$ cat config.mk
export PLATFORM = asap7
export DESIGN_NAME = io_out_uart
export DESIGN_NICKNAME = d
export VERILOG_FILES = /design/src/rtl/io_out_uart.sv
export SDC_FILE = /design/constraint.sdc
export NUM_CORES = 1
export LEC_CHECK = 0
export BUFFER_PORTS_ARGS = -buffer_cell BUFx2_ASAP7_75t_R
export CAP_MARGIN = 20
export CORE_UTILIZATION = 40
export CORNER = BC
export CTS_BUF_LIST = BUFx4_ASAP7_75t_R BUFx8_ASAP7_75t_R
export DETAILED_ROUTE_END_ITERATION = 7
export GPL_ROUTABILITY_DRIVEN = 0
export HOLD_SLACK_MARGIN = 12.0
export PLACE_DENSITY_LB_ADDON = 0.15
export SYNTH_ARGS = -nofsm -noshare
export SYNTH_HDL_FRONTEND = slang
export SYNTH_SLANG_ARGS = --single-unit
$ cat constraint.sdc
# times in ps, capacitances in fF
create_clock -name clk -period 622 [get_ports clk]
set_clock_uncertainty 15 [all_clocks]
set_input_delay 0 -clock clk [delete_from_list [all_inputs] [get_ports clk]]
set_output_delay 0 -clock clk [all_outputs]
set_load 0.5 [all_outputs]
$ cat src/rtl/io_out_uart.sv
// io_out_uart: buffers 16-bit CPU output words in a FIFO and sends each one
// as two 8N1 UART bytes, low byte first, on a registered tx line.
//
// state | meaning
// ------+---------------------------------------------------------------
// IDLE  | line idle (tx=1); pops the head word as soon as the FIFO is non-empty
// START | start bit (tx=0) for CLKS_PER_BIT cycles
// DATA  | 8 data bits of the selected byte, LSB first
// STOP  | stop bit (tx=1); goes back to START for the high byte, else to IDLE
module io_out_uart #(
  parameter int CLKS_PER_BIT = 16,
  parameter int FIFO_DEPTH   = 8
) (
  input  logic                          clk,
  input  logic                          rst,
  input  logic                          wr_en,
  input  logic [15:0]                   wr_data,
  output logic                          full,
  output logic                          empty,
  output logic [$clog2(FIFO_DEPTH):0]   count,
  output logic                          busy,
  output logic                          overflow,
  output logic                          tx
);

  localparam int PW = $clog2(FIFO_DEPTH);
  localparam int CW = PW + 1;
  localparam int BW = $clog2(CLKS_PER_BIT);

  typedef enum logic [1:0] {IDLE, START, DATA, STOP} state_t;

  logic [15:0]   mem [FIFO_DEPTH];
  logic [PW-1:0] wr_ptr, rd_ptr;
  logic [CW-1:0] count_q;
  logic          overflow_q;
  logic          push, pop;

  state_t        state, state_n;
  logic [BW-1:0] baud, baud_n;
  logic [2:0]    bit_idx, bit_n;
  logic          byte_sel, sel_n;
  logic [15:0]   word_q, word_n;
  logic          tx_q, tx_n;
  logic [7:0]    cur_byte;
  logic          baud_tc;

  // Full/empty come straight from the registered occupancy, so a write
  // into an empty FIFO is only poppable on the following cycle.
  assign full     = (count_q == CW'(FIFO_DEPTH));
  assign empty    = (count_q == '0);
  assign count    = count_q;
  assign overflow = overflow_q;
  assign busy     = (state != IDLE);
  assign tx       = tx_q;

  // A write while full is dropped even if the FSM pops in the same cycle.
  assign push = wr_en && !full;

  // Storage array; no reset needed because occupancy guards every read.
  always_ff @(posedge clk) begin
    if (push) mem[wr_ptr] <= wr_data;
  end

  // FIFO pointers, exact occupancy count and sticky overflow flag.
  always_ff @(posedge clk) begin
    if (rst) begin
      wr_ptr     <= '0;
      rd_ptr     <= '0;
      count_q    <= '0;
      overflow_q <= 1'b0;
    end else begin
      if (push) wr_ptr <= wr_ptr + PW'(1);
      if (pop)  rd_ptr <= rd_ptr + PW'(1);
      unique case ({push, pop})
        2'b10:   count_q <= count_q + CW'(1);
        2'b01:   count_q <= count_q - CW'(1);
        default: count_q <= count_q;
      endcase
      if (wr_en && full) overflow_q <= 1'b1;
    end
  end

  assign cur_byte = byte_sel ? word_q[15:8] : word_q[7:0];
  assign baud_tc  = (baud == BW'(CLKS_PER_BIT - 1));

  // Transmitter state register; tx is registered alongside the state.
  always_ff @(posedge clk) begin
    if (rst) begin
      state    <= IDLE;
      baud     <= '0;
      bit_idx  <= '0;
      byte_sel <= 1'b0;
      word_q   <= '0;
      tx_q     <= 1'b1;
    end else begin
      state    <= state_n;
      baud     <= baud_n;
      bit_idx  <= bit_n;
      byte_sel <= sel_n;
      word_q   <= word_n;
      tx_q     <= tx_n;
    end
  end

  // Next-state logic; tx_n is the line level for the cycle being entered.
  always_comb begin
    state_n = state;
    baud_n  = baud;
    bit_n   = bit_idx;
    sel_n   = byte_sel;
    word_n  = word_q;
    tx_n    = tx_q;
    pop     = 1'b0;
    unique case (state)
      IDLE: begin
        tx_n = 1'b1;
        if (!empty) begin
          pop     = 1'b1;
          word_n  = mem[rd_ptr];
          sel_n   = 1'b0;
          baud_n  = '0;
          state_n = START;
          tx_n    = 1'b0;
        end
      end
      START: begin
        if (baud_tc) begin
          baud_n  = '0;
          bit_n   = '0;
          state_n = DATA;
          tx_n    = cur_byte[0];
        end else begin
          baud_n  = baud + BW'(1);
        end
      end
      DATA: begin
        if (baud_tc) begin
          baud_n = '0;
          if (bit_idx == 3'd7) begin
            state_n = STOP;
            tx_n    = 1'b1;
          end else begin
            bit_n = bit_idx + 3'd1;
            tx_n  = cur_byte[bit_idx + 3'd1];
          end
        end else begin
          baud_n = baud + BW'(1);
        end
      end
      STOP: begin
        if (baud_tc) begin
          baud_n = '0;
          if (!byte_sel) begin
            sel_n   = 1'b1;
            state_n = START;
            tx_n    = 1'b0;
          end else begin
            state_n = IDLE;
            tx_n    = 1'b1;
          end
        end else begin
          baud_n = baud + BW'(1);
        end
      end
      default: begin
        state_n = IDLE;
        tx_n    = 1'b1;
      end
    endcase
  end

endmodule

# == After elaboration in Yosys (flattened, before gate mapping) ==
# Memories as Yosys holds them, arrays and structs flattened. A register that Yosys moved wholly into a read port is not among the register bits.
# Cells that the tools add are included.
# totals
ff_bits,22
mem_bits_rw,128
inputBits,19
out_inout_bits,9
wordCells,79
mem_count,1
# classes
add_sub_neg,6
magnitude_cmp,1
eq_ne,14
muxes,32
n_bitwise,1
n_reduce_logical,15
# mem_list
memory,depth,word_bits,read_ports,rd_ports_with_merged_regs,write_ports,line_no,rtl
mem,8,16,1,1,1,32,logic [15:0] mem [FIFO_DEPTH];
# op_table
op,n
4-bit one-hot mux with 2 select lines,2
1-bit 2-to-1 mux,14
"2-bit inequality test, second input constant",6
2-bit 2-to-1 mux,5
"3-bit by 1-bit adder with 3-bit output, second input constant",3
3-bit 2-to-1 mux,3
"4-bit by 1-bit adder with 4-bit output, second input constant",2
"4-bit == test, second input constant",2
4-bit 2-to-1 mux,2
8-bit 2-to-1 mux,1
2-bit one-hot mux with 4 select lines,1
2-bit nonzero test,4
"2-bit == test, second input constant",3
3-bit one-hot mux with 2 select lines,1
3-bit AND reduction,2
5-bit AND reduction,1
"2-bit by 1-bit == test with 1-bit output, second input constant",2
4-bit logical NOT,1
"3-bit by 4-bit < comparator with 1-bit output, second input constant",1
1-bit one-hot mux with 4 select lines,1
4-bit AND reduction,1
"4-bit by 1-bit subtractor with 4-bit output, second input constant",1
1-bit binary-select mux with 3-bit select,1
"3-bit == test, second input constant",1
other kinds (7),8

# == Depth between registers and ports, before layout ==
# Gate-level depths: netlist (run 1).
# depth
ltp_word,6
depth_mapped,11
depth_no_buf,9

# == Least setup slack after synthesis (run 1) ==
# No wires, ideal clock.
# synth_path
path_type,register to register
from,"reg count_q[2], in the netlist count[2]"
to,"reg count_q[2], in the netlist count[2]"
arrival_time_ps,245.2
t_required_ps,592.0
setup_slack_ps,346.7
stages_incl_launch_ff,11
period_less_slack_ps,275.3
path_cell_list,DFFHQNx1 > AND4x1 > BUFx6f > NOR2x1 > BUFx2 > AND2x2 > FAx1 > NOR2x1 > AO32x1 > XNOR2x2 > AND2x2
# synth_via
elab_chain_cells,5
elab_cells_between_ends,12
cone_classes,2 x add/sub; 3 x eq/ne; 3 x mux; 4 x reduce/logical
# synth_lines
item,line_no,rtl
"start, declared",34,logic [CW-1:0] count_q;
"start signal, assigned",75,2'b10: count_q <= count_q + CW'(1);
"start signal, assigned",76,2'b01: count_q <= count_q - CW'(1);
"start signal, assigned",77,default: count_q <= count_q;
4-bit logical NOT *,50,assign empty = (count_q == '0);
named net empty,19,"output logic empty,"
1-bit 2-to-1 mux *,117,if (!empty) begin
1-bit 2-to-1 mux *,114,unique case (state)
2-bit by 1-bit == test with 1-bit output or 2-bit == test (tied branches),74,"unique case ({push, pop})"
4-bit one-hot mux with 2 select lines or 2-bit nonzero test (tied branches),--,
# Mark *: on every way through the listed nets, which the timed path passes. The rest lies on a longest branch.
# A chain may end at the register's enable or synchronous reset.

# == Worst setup path in the final report (run 1) ==
# layout_path
from,reg wr_ptr[2]
to,mem mem[0][0]
# layout_rtl
item,line_no,rtl
"start, declared",33,"logic [PW-1:0] wr_ptr, rd_ptr;"
"start signal, assigned",72,if (push) wr_ptr <= wr_ptr + PW'(1);
"end, declared",32,
# No word-level cell before the write port.

==> results of run 1 <==
## layout make-up
cell class | count | area, um2 | area share
flip-flops and latches | 166 | 48.43 | 0.3673
repair buffers | 176 | 13.71 | 0.1039
well taps | 124 | 3.616 | 0.02742
clock inverters | 15 | 3.047 | 0.02311
multi-input cells | 568 | 55.58 | 0.4214
inverters | 104 | 4.593 | 0.03483
clock buffers | 17 | 2.901 | 0.02200
## cells in the final DEF, fill, tap and decap left out, types with 2 or more instances in the layout
cell                      count
NAND2x1_ASAP7_75t_R         105
OAI21x1_ASAP7_75t_R           6
BUFx12f_ASAP7_75t_R           2
INVx4_ASAP7_75t_R             3
AND4x1_ASAP7_75t_R           33
AND2x2_ASAP7_75t_R           16
INVx5_ASAP7_75t_R             3
BUFx8_ASAP7_75t_R            16
AOI21x1_ASAP7_75t_R           2
OR4x1_ASAP7_75t_R             7
DFFHQNx1_ASAP7_75t_R        165
AND2x4_ASAP7_75t_R            2
NOR2x1_ASAP7_75t_R           74
INVx1_ASAP7_75t_R           103
OR3x1_ASAP7_75t_R            39
BUFx2_ASAP7_75t_R           170
OA211x2_ASAP7_75t_R          89
AO21x1_ASAP7_75t_R          123
INVx8_ASAP7_75t_R             3
OAI22x1_ASAP7_75t_R           2
XNOR2x2_ASAP7_75t_R           7
CKINVDCx6p67_ASAP7_75t_R      3
AO32x1_ASAP7_75t_R            2
AND3x1_ASAP7_75t_R            8
AND3x4_ASAP7_75t_R            2
OA21x2_ASAP7_75t_R           41
OR2x2_ASAP7_75t_R             2
CKINVDCx8_ASAP7_75t_R         2
## worst min-delay path by stage
stage	startpoint	end	slack, ps
after detailed placement	rst	baud[1]	0.8
final	wr_en	overflow	20
after global routing	wr_en	overflow	19
after CTS	wr_data[10]	mem[7][10]	12
after floorplan	wr_data[10]	mem[1][10]	-11
after global placement	rst	baud[1]	0.8
## critical path, stage by stage, from the launching register on
cell	delay [ps]
DFFHQNx1_ASAP7_75t_R	86
INVx1_ASAP7_75t_R	79
OR4x1_ASAP7_75t_R	117
NAND2x1_ASAP7_75t_R	28
OA21x2_ASAP7_75t_R	19
## layer usage
layer  routed length, um  track usage  up-vias  share of wire
M4                   101      0.01738       36          0.041
M2                  1112       0.1985     4431           0.46
M3                  1185       0.1684      240           0.49
M7                     0            0        -              0
M5                    36      0.01590        0          0.015
M6                     0            0        0              0
M1                     -            -     3311              -
## cells in the mapped netlist (6+ instances only)
master	number
NAND2x1_ASAP7_75t_R	105
DFFHQNx1_ASAP7_75t_R	166
XNOR2x2_ASAP7_75t_R	7
OR4x1_ASAP7_75t_R	7
OA21x2_ASAP7_75t_R	41
BUFx6f_ASAP7_75t_R	8
AO21x1_ASAP7_75t_R	123
OA211x2_ASAP7_75t_R	89
AND2x2_ASAP7_75t_R	16
BUFx3_ASAP7_75t_R	11
AND4x1_ASAP7_75t_R	33
OR3x1_ASAP7_75t_R	39
BUFx2_ASAP7_75t_R	48
OAI21x1_ASAP7_75t_R	6
NOR2x1_ASAP7_75t_R	74
INVx1_ASAP7_75t_R	103
AND3x1_ASAP7_75t_R	8
## cell families after synthesis
family / count (synthesis) / share of synthesized area
buf+inv: 174 / 0.09343
flops: 166 / 0.4220
xor+xnor: 7 / 0.009788
fa+ha+maj: 1 / 0.001780
simple gates: 291 / 0.2329
compound gates: 269 / 0.2401
## registers in the layout, indices dropped and copies added (netlist names)
name      count
baud          4
bit_idx       3
byte_sel      1
count         4
mem         128
overflow      1
rd_ptr        3
state         2
tx            1
word_q       16
wr_ptr        3
## power breakdown
part	leakage, nW	total (mW)	switching [mW]	internal, mW
registers	24.9	0.617	0.0715	0.546
logic	55.3	0.502	0.222	0.279
clock network	4.09	0.335	0.190	0.145
## per-stage QoR
step / setup slack [ps] / hold WS (ps) / power, mW
after global routing: 238.5 / 18.59 / 1.499
after CTS: 245.9 / 12.29 / 1.455
after global placement: 258.5 / 0.8058 / 1.103
final: 251.3 / 19.90 / 1.454
after detailed placement: 255.5 / 0.8396 / 1.104
after floorplan: 346.7 / -11.42 / 1.076
## what timing repair did
| item | CTS | global route |
|---|---|---|
| setup buffers | 0 | 0 |
| hold endpoints to repair | 144 | 1 |
| hold buffers | 142 | 1 |
==> reports/qor.yml, run 1 <==
final_util: 0.4661
design.portCount: 28
setup_repair_after_global_routing_missed_its_margin: "false"
power_density_nw_per_um2: 11020
ys_seq_elements: 166
cts.root.buffer_cell: "BUFx4_ASAP7_75t_R"
cts.clk_slew.worst_paths_ps: 16
worst_skew_pair.late_latency_ps: 62
hpwlAfterDp_mm: 1.352
placed_area_um2: 114.4
cts.htree.levels: 4
syn_to_final_growth_pct: 14.97
dr.first_iter.drc_count: 188
leading_area_contributor_after_synthesis: "DFFHQNx1_ASAP7_75t_R"
viasPerCell: 6.853
criticalPathCategory: "reg2reg"
worst_ep_required_time_ps: 658
die-height_um: 18.93
grt_pass1_vias: 7228
final_nets: 1053
clock_sink_count: 166
synth.yosys.seq_area_share: 0.4220
cts_resized: 0
synth_top_cell_area_share: 0.4220
synthCells: 908
hold_viol_final: 0
r2r_setup_slk_ps: 251
min-delay-path-class: "in2reg"
slew_violations: 0
clk_path_buf_depth: 2
worstSetupEndpoint: "mem[0][0]"
fmaxAchievable_mhz: 2697
final-setup-viol-count: 0
worst_slew_pin_slew_ps: 213.2
peakVddDrop_mv: 2.742
n_fill_cell: 1491
outcome: "complete, no violations"
synthesis.area_per_instance_um2: 0.1263
dieWidth_um: 18.93
max-cap-violations: 0
synthFlopType: "DFFHQNx1_ASAP7_75t_R"
grt_max_degree: 76
num_vias: 8018
timing.hold.worst_path_depth: 8
synth.distinct_cells: 34
timing.reg2reg.worst_path_depth: 4
layout_worst_path_cycle_share: 0.5960
core_box_area_um2: 282.9
critical_path.max_fanout: 32
grt_first_pass_wirelength_mm: 3.736
route.final.wire_length_mm: 2.435
finalNonFillerCells: 1170
route.detailed.wl_per_inst_um: 2.081
cell_area_after_technology_mapping_um2: 114.7
timing.critical_path.from_type: "register"
start_util: 0.4054
post_detailed_route_count_of_antenna_violating_nets: 0
drt-pass1-iter-count: 4
num_antenna_cells: 0
period_needed_ps: 370.7
placement_rows: 62
slew_headroom: 0.3338
final_design_area_no_fill_um2: 131.9
overflow_left_after_global_routing: 0
cell_count_after_placement: 991
cts_tree: "built"
setup.worst_path.end_class: "register"
worst_r2r_startpoint: "wr_ptr[2]"
ys_async_sr_fraction: 0
final_layout_size_suffix_gt1_frac: 0.3556
arrival_ps: 407
total_die_area_um2: 358.5
cts_inserted_buffers: 17
startpoint: "wr_ptr[2]"
setup-tns-final_ps: 0
synth.net_count: 928
global_route.usage.total: 0.08257
portBuffers: 27
yosysWarningCount: 1
r2r-end: "mem[0][0]"
static-leakage-power_nw: 84.30
route.detailed.drc: 0
netlist_top_cells_area: "DFFHQNx1_ASAP7_75t_R, AO21x1_ASAP7_75t_R, OA211x2_ASAP7_75t_R, NAND2x1_ASAP7_75t_R, NOR2x1_ASAP7_75t_R"
(Power assumes the default switching activity.)
==> inputs of run 2 (changes only) <==
clock period = 370 ps   (was 622 ps; I/O delays follow)
==> run 2 against run 1 <==
Against the previous run:
- count of clock-buffer cells in the layout is 1 higher
- design area is 0.27% lower
- hold slack worse by 3.9 ps
- wire length is 3.9% higher
- critical endpoint is now mem[6][13]
- largest cell class unchanged
==> reports/qor.yml, run 2 (synthesis gave the netlist of run 1 again) <==
worst_skew_pair.late_latency_ps: 61  # was 62 ps
mostFrequentLayoutCell: "BUFx2_ASAP7_75t_R"  # unchanged
period_needed_ps: 273.2  # was 370.7 ps
power_density_nw_per_um2: 18400  # was 11020 nW/um2
reg_top3: "mem (128), word_q (16)"  # unchanged
post_cts_setup_repair_buffer_count: 0  # unchanged
post_detailed_route_count_of_antenna_violating_nets: 0  # unchanged
num_vias: 8284  # was 8018
max-cap-violations: 0  # unchanged
grt_first_pass_wirelength_mm: 3.893  # was 3.736 mm
drt-pass1-iter-count: 4  # unchanged
largest_reg_flops: 128  # unchanged
cell_count_after_placement: 1005  # was 991
share_comb_of_total_power: 0.352  # was 0.345
viasPerCell: 7.026  # was 6.853
n_fill_cell: 1494  # was 1491
static-leakage-power_nw: 83.77  # was 84.30 nW
total_power_mw: 2.421  # was 1.454 mW
netSwitchingPower_mw: 0.7934  # was 0.4837 mW
p_sw_frac: 0.3278  # was 0.3328
hold_start: "wr_data[10]"  # was wr_en
setup.worst_path.end_class: "register"  # unchanged
route.final.wire_length_mm: 2.531  # was 2.435 mm
fmaxAchievable_mhz: 3661  # was 2697 MHz
global_route.usage.total: 0.08604  # was 0.08257
overflow_left_after_global_routing: 0  # unchanged
layout_worst_path_cycle_share: 0.7383  # was 0.5960
total_die_area_um2: 358.5  # unchanged
mostFrequentLayoutCells: "BUFx2_ASAP7_75t_R, DFFHQNx1_ASAP7_75t_R, AO21x1_ASAP7_75t_R"  # unchanged
slew_violations: 0  # unchanged
final_layout_size_suffix_gt1_frac: 0.3611  # was 0.3556
worst_ep_required_time_ps: 407  # was 658 ps
whs_ps: 15.97  # was 19.90 ps
cts_tree: "built"  # unchanged
cts_resized: 0  # unchanged
worst_r2r_startpoint: "count[0]"  # was wr_ptr[2]
startpoint: "count[0]"  # was wr_ptr[2]
peakVddDrop_mv: 4.403  # was 2.742 mV
grt_pass1_vias: 7298  # was 7228
num_antenna_cells: 0  # unchanged
dieWidth_um: 18.93  # unchanged
finalNonFillerCells: 1179  # was 1170
outcome: "complete, no violations"  # unchanged
cts.clk_slew.worst_paths_ps: 14  # was 16 ps
core_box_area_um2: 282.9  # unchanged
min-delay-path-class: "in2reg"  # unchanged
syn_to_final_growth_pct: 14.67  # was 14.97%
cts-hold-fix-buffers: 142  # unchanged
final-setup-viol-count: 0  # unchanged
clock_sink_count: 166  # unchanged
route.detailed.wl_per_inst_um: 2.147  # was 2.081 um
route.detailed.drc: 0  # unchanged
setup-tns-final_ps: 0  # unchanged
multi_input_area_um2: 55.58  # unchanged
worst_slew_pin_slew_ps: 166.9  # was 213.2 ps
sequentialPowerShare: 0.429  # was 0.425
start_util: 0.4054  # unchanged
grt_max_degree: 39  # was 76
arrival_ps: 310  # was 407 ps
hold_viol_final: 0  # unchanged
r2r_setup_slk_ps: 97  # was 251 ps
placement_rows: 62  # unchanged
portBuffers: 27  # unchanged
largest_register: "mem"  # unchanged
placed_area_um2: 115.9  # was 114.4 um2
cts.htree.levels: 4  # unchanged
timing.critical_path.from_type: "register"  # unchanged
cts.root.buffer_cell: "BUFx4_ASAP7_75t_R"  # unchanged
clockPowerShare: 0.220  # was 0.230
criticalPathCategory: "reg2reg"  # unchanged
hpwlAfterDp_mm: 1.436  # was 1.352 mm
setup_repair_after_global_routing_missed_its_margin: "false"  # unchanged
cts_inserted_buffers: 17  # unchanged
die-height_um: 18.93  # unchanged
clk_path_buf_depth: 2  # unchanged
seqCellArea_um2: 48.43  # unchanged
slew_headroom: 0.4785  # was 0.3338
critical_path.max_fanout: 20  # was 32
final_design_area_no_fill_um2: 131.5  # was 131.9 um2
intPower_mw: 1.627  # was 0.9698 mW
design.portCount: 28  # unchanged
dr.first_iter.drc_count: 233  # was 188
final_nets: 1062  # was 1053
-- run 2: cell count changes in the layout (fill, tap and decap cells not counted), moves of 2 or more --
cell,previous run,this run
INVx6_ASAP7_75t_R,1,3
INVx8_ASAP7_75t_R,3,0
INVx2_ASAP7_75t_R,0,2
BUFx12f_ASAP7_75t_R,2,0
BUFx3_ASAP7_75t_R,1,10
CKINVDCx6p67_ASAP7_75t_R,3,1
INVx4_ASAP7_75t_R,3,5
INVx5_ASAP7_75t_R,3,1
BUFx6f_ASAP7_75t_R,1,6
-- run 2: worst paths after layout --
check	to	depth (start not counted)
max	mem[6][13]	7
min	mem[7][10]	8
max reg2reg	mem[6][13]	7
min reg2reg	mem[7][2]	2
-- run 2: worst max-delay path, cell delays in order, from the launching register on --
cell and delay [ps]:
DFFHQNx1_ASAP7_75t_R 53, NAND3x2_ASAP7_75t_R 29, OAI21x1_ASAP7_75t_R 20, OR4x1_ASAP7_75t_R 66, BUFx6f_ASAP7_75t_R 35, NAND2x1_ASAP7_75t_R 12, OA21x2_ASAP7_75t_R 16, BUFx2_ASAP7_75t_R 12
-- run 2: cell type report --
| cell class | count | area share |
|---|---|---|
| Multi-Input combinational cell | 568 | 0.4226 |
| Inverter | 104 | 0.03492 |
| Sequential cell | 166 | 0.3683 |
| Clock inverter | 14 | 0.01696 |
| Clock buffer | 18 | 0.02284 |
| Timing Repair Buffer | 185 | 0.1070 |
| Tap cell | 124 | 0.02749 |
-- run 2: per-stage QoR --
stage,setup WS [ps],utilization
2_1_floorplan,94.72,-
3_3_place_gp,110.1,0.4098
3_5_place_dp,109.2,0.4098
4_1_cts,99.42,0.4649
5_1_grt,90.39,0.4649
6_report,96.83,0.4649
-- run 2: metal layers --
layer,up-vias,wire length (um),track usage
M7,-,0,0
M6,0,0,0
M5,0,46,0.01862
M4,33,150,0.01879
M3,322,1191,0.1662
M2,4600,1142,0.2156
M1,3329,-,-
-- run 2: power by group through the flow --
stage                     Clock, mW  Sequential [mW]  Combinational (mW)
after floorplan                   0             1.03               0.774
after global placement            0             1.06               0.806
after detailed placement          0             1.06               0.806
after CTS                     0.537             1.04               0.853
after global routing          0.556             1.05               0.895
final                         0.531             1.04               0.852
==> inputs of run 3 (changes only) <==
clock period = 280 ps   (was 370 ps; I/O delays follow)
==> run 3 against run 2 <==
Against the previous run:
- register-to-register slack got worse by 68 ps
- worst setup slack worse by 68 ps
- count of clock-buffer cells in the layout shrank 1
- highest routed layer unchanged
- design area increased by 0.68%
- largest cell class unchanged
- wire length shrank 1.7%
- non-clock buffer count up 6
- global-route usage is 0.10 points lower
- flip-flop and latch count stayed put
- power is 32% higher
- critical endpoint is now word_q[3]
==> reports/qor.yml, run 3 (synthesis gave the netlist of run 1 again) <==
place_worst_setup_slack_ps: 35.84  # was 109.2 ps
timing.critical_path.from_type: "register"  # unchanged
arrival_ps: 293  # was 310 ps
grt_pass1_vias: 7376  # was 7298
route.final.wire_length_mm: 2.488  # was 2.531 mm
start_util: 0.4054  # unchanged
dieWidth_um: 18.93  # unchanged
sequentialPowerShare: 0.423  # was 0.429
final_critical_path_setup_slack_ps: 28.95  # was 96.83 ps
mostFrequentLayoutCell: "BUFx2_ASAP7_75t_R"  # unchanged
worst_ep_required_time_ps: 322  # was 407 ps
setup.worst_path.end_class: "register"  # unchanged
layout_worst_path_cycle_share: 0.8966  # was 0.7383
whs_ps: 17.59  # was 15.97 ps
syn_to_final_growth_pct: 15.44  # was 14.67%
share_comb_of_total_power: 0.352  # about the same
route.detailed.drc: 0  # unchanged
hold_viol_final: 0  # unchanged
viasPerCell: 6.896  # was 7.026
overflow_left_after_global_routing: 0  # unchanged
cts.htree.levels: 4  # unchanged
setup_repair_after_global_routing_missed_its_margin: "false"  # unchanged
mostFrequentLayoutCells: "BUFx2_ASAP7_75t_R, DFFHQNx1_ASAP7_75t_R, AO21x1_ASAP7_75t_R"  # unchanged
max-cap-violations: 0  # unchanged
outcome: "complete, no violations"  # unchanged
hpwlAfterDp_mm: 1.403  # was 1.436 mm
total_die_area_um2: 358.5  # unchanged
clockPowerShare: 0.225  # was 0.220
drt-pass1-iter-count: 5  # was 4
timing.hold.worst_path_depth: 8  # unchanged
critical_path.max_fanout: 67  # was 20
post_detailed_route_count_of_antenna_violating_nets: 0  # unchanged
slew_headroom: 0.5428  # was 0.4785
largest_reg_flops: 128  # unchanged
reg_top3: "mem (128), word_q (16)"  # unchanged
min-delay-path-class: "in2reg"  # unchanged
worst_slew_pin_slew_ps: 146.3  # was 166.9 ps
final_layout_size_suffix_gt1_frac: 0.3648  # was 0.3611
p_sw_frac: 0.3307  # was 0.3278
clk_path_buf_depth: 2  # unchanged
netSwitchingPower_mw: 1.059  # was 0.7934 mW
core_box_area_um2: 282.9  # unchanged
cts_resized: 0  # unchanged
largest_register: "mem"  # unchanged
cts_tree: "built"  # unchanged
dr.first_iter.drc_count: 194  # was 233
static-leakage-power_nw: 84.58  # was 83.77 nW
cts.root.buffer_cell: "BUFx4_ASAP7_75t_R"  # unchanged
r2r_setup_slk_ps: 29  # was 97 ps
final_nets: 1068  # was 1062
power_density_nw_per_um2: 24190  # was 18400 nW/um2
peakVddDrop_mv: 8.243  # was 4.403 mV
intPower_mw: 2.144  # was 1.627 mW
grt_max_degree: 68  # was 39
setup-tns-final_ps: 0  # unchanged
num_antenna_cells: 0  # unchanged
timing.reg2reg.worst_path_depth: 5  # was 7
grt_first_pass_wirelength_mm: 3.832  # was 3.893 mm
die-height_um: 18.93  # unchanged
final-setup-viol-count: 0  # unchanged
placement_rows: 62  # unchanged
design.portCount: 28  # unchanged
clock_sink_count: 166  # unchanged
route.detailed.wl_per_inst_um: 2.100  # was 2.147 um
worst_skew_pair.late_latency_ps: 63  # was 61 ps
global_route.usage.total: 0.08499  # was 0.08604
final_util: 0.4680  # was 0.4649
cts.clk_slew.worst_paths_ps: 16  # was 14 ps
slew_violations: 0  # unchanged
cts_inserted_buffers: 17  # unchanged
fmaxAchievable_mhz: 3983  # was 3661 MHz
num_vias: 8172  # was 8284
period_needed_ps: 251.0  # was 273.2 ps
criticalPathCategory: "reg2reg"  # unchanged
n_fill_cell: 1519  # was 1494
portBuffers: 27  # unchanged
## run 3: cell types whose count changed in the layout (fill, tap and decap cells not counted), moves of 2 or more
cell,delta
BUFx3_ASAP7_75t_R,+8
CKINVDCx6p67_ASAP7_75t_R,+2
BUFx6f_ASAP7_75t_R,-3
INVx3_ASAP7_75t_R,+2
INVx2_ASAP7_75t_R,-2
## run 3: path summary, 6_finish.rpt
path / startpoint / to
setup reg to reg: rd_ptr[0] / word_q[3]
hold / removal: wr_en / overflow
hold reg to reg: mem[3][8] / mem[3][8]
setup / recovery: rd_ptr[0] / word_q[3]
## run 3: worst max-delay path, cell delays in order (launching register included)
cell and delay (ps):
DFFHQNx3_ASAP7_75t_R 52, BUFx6f_ASAP7_75t_R 25, OA211x2_ASAP7_75t_R 49, OR3x1_ASAP7_75t_R 21
AO21x1_ASAP7_75t_R 17, OA211x2_ASAP7_75t_R 26
## run 3: final cells by class
class	count	area, um2	share of cell area
Clock inverter	15	2.887	0.02180
Inverter	104	4.593	0.03468
Multi-Input combinational cell	568	55.58	0.4197
Clock buffer	17	2.901	0.02191
Tap cell	124	3.616	0.02731
Timing Repair Buffer	191	14.41	0.1088
Sequential cell	166	48.43	0.3658
## run 3: layer usage
metal / track usage / share of wire / vias to the layer above / routed length (um)
M1: - / - / 3341 / -
M2: 0.2079 / 0.46 / 4536 / 1142
M3: 0.1684 / 0.48 / 258 / 1186
M4: 0.01803 / 0.048 / 37 / 120
M5: 0.01908 / 0.016 / 0 / 39
M6: 0 / 0 / 0 / 0
M7: 0 / 0 / - / 0
## run 3: stage by stage
stage          area, um2  power, mW  std cells
6_report           132.4      3.203       1185
3_3_place_gp       116.2      2.458       1010
4_1_cts            132.4      3.214       1185
3_5_place_dp       116.2      2.458       1010
5_1_grt            132.4      3.305       1185
2_1_floorplan      114.7      2.390        908
## run 3: what timing repair did
action	in CTS	in global routing
hold buffers	143	0
setup buffers	0	0
hold endpoints to repair	155	0
setup endpoints to repair	0	0
## run 3: power groups by stage
| stage | sequential [mW] | clock (mW) | combinational, mW |
|---|---|---|---|
| 5_1_grt | 1.37 | 0.756 | 1.18 |
| 3_5_place_dp | 1.39 | 0 | 1.07 |
| 3_3_place_gp | 1.39 | 0 | 1.07 |
| 4_1_cts | 1.36 | 0.729 | 1.13 |
| 2_1_floorplan | 1.37 | 0 | 1.02 |
| 6_report | 1.36 | 0.721 | 1.13 |
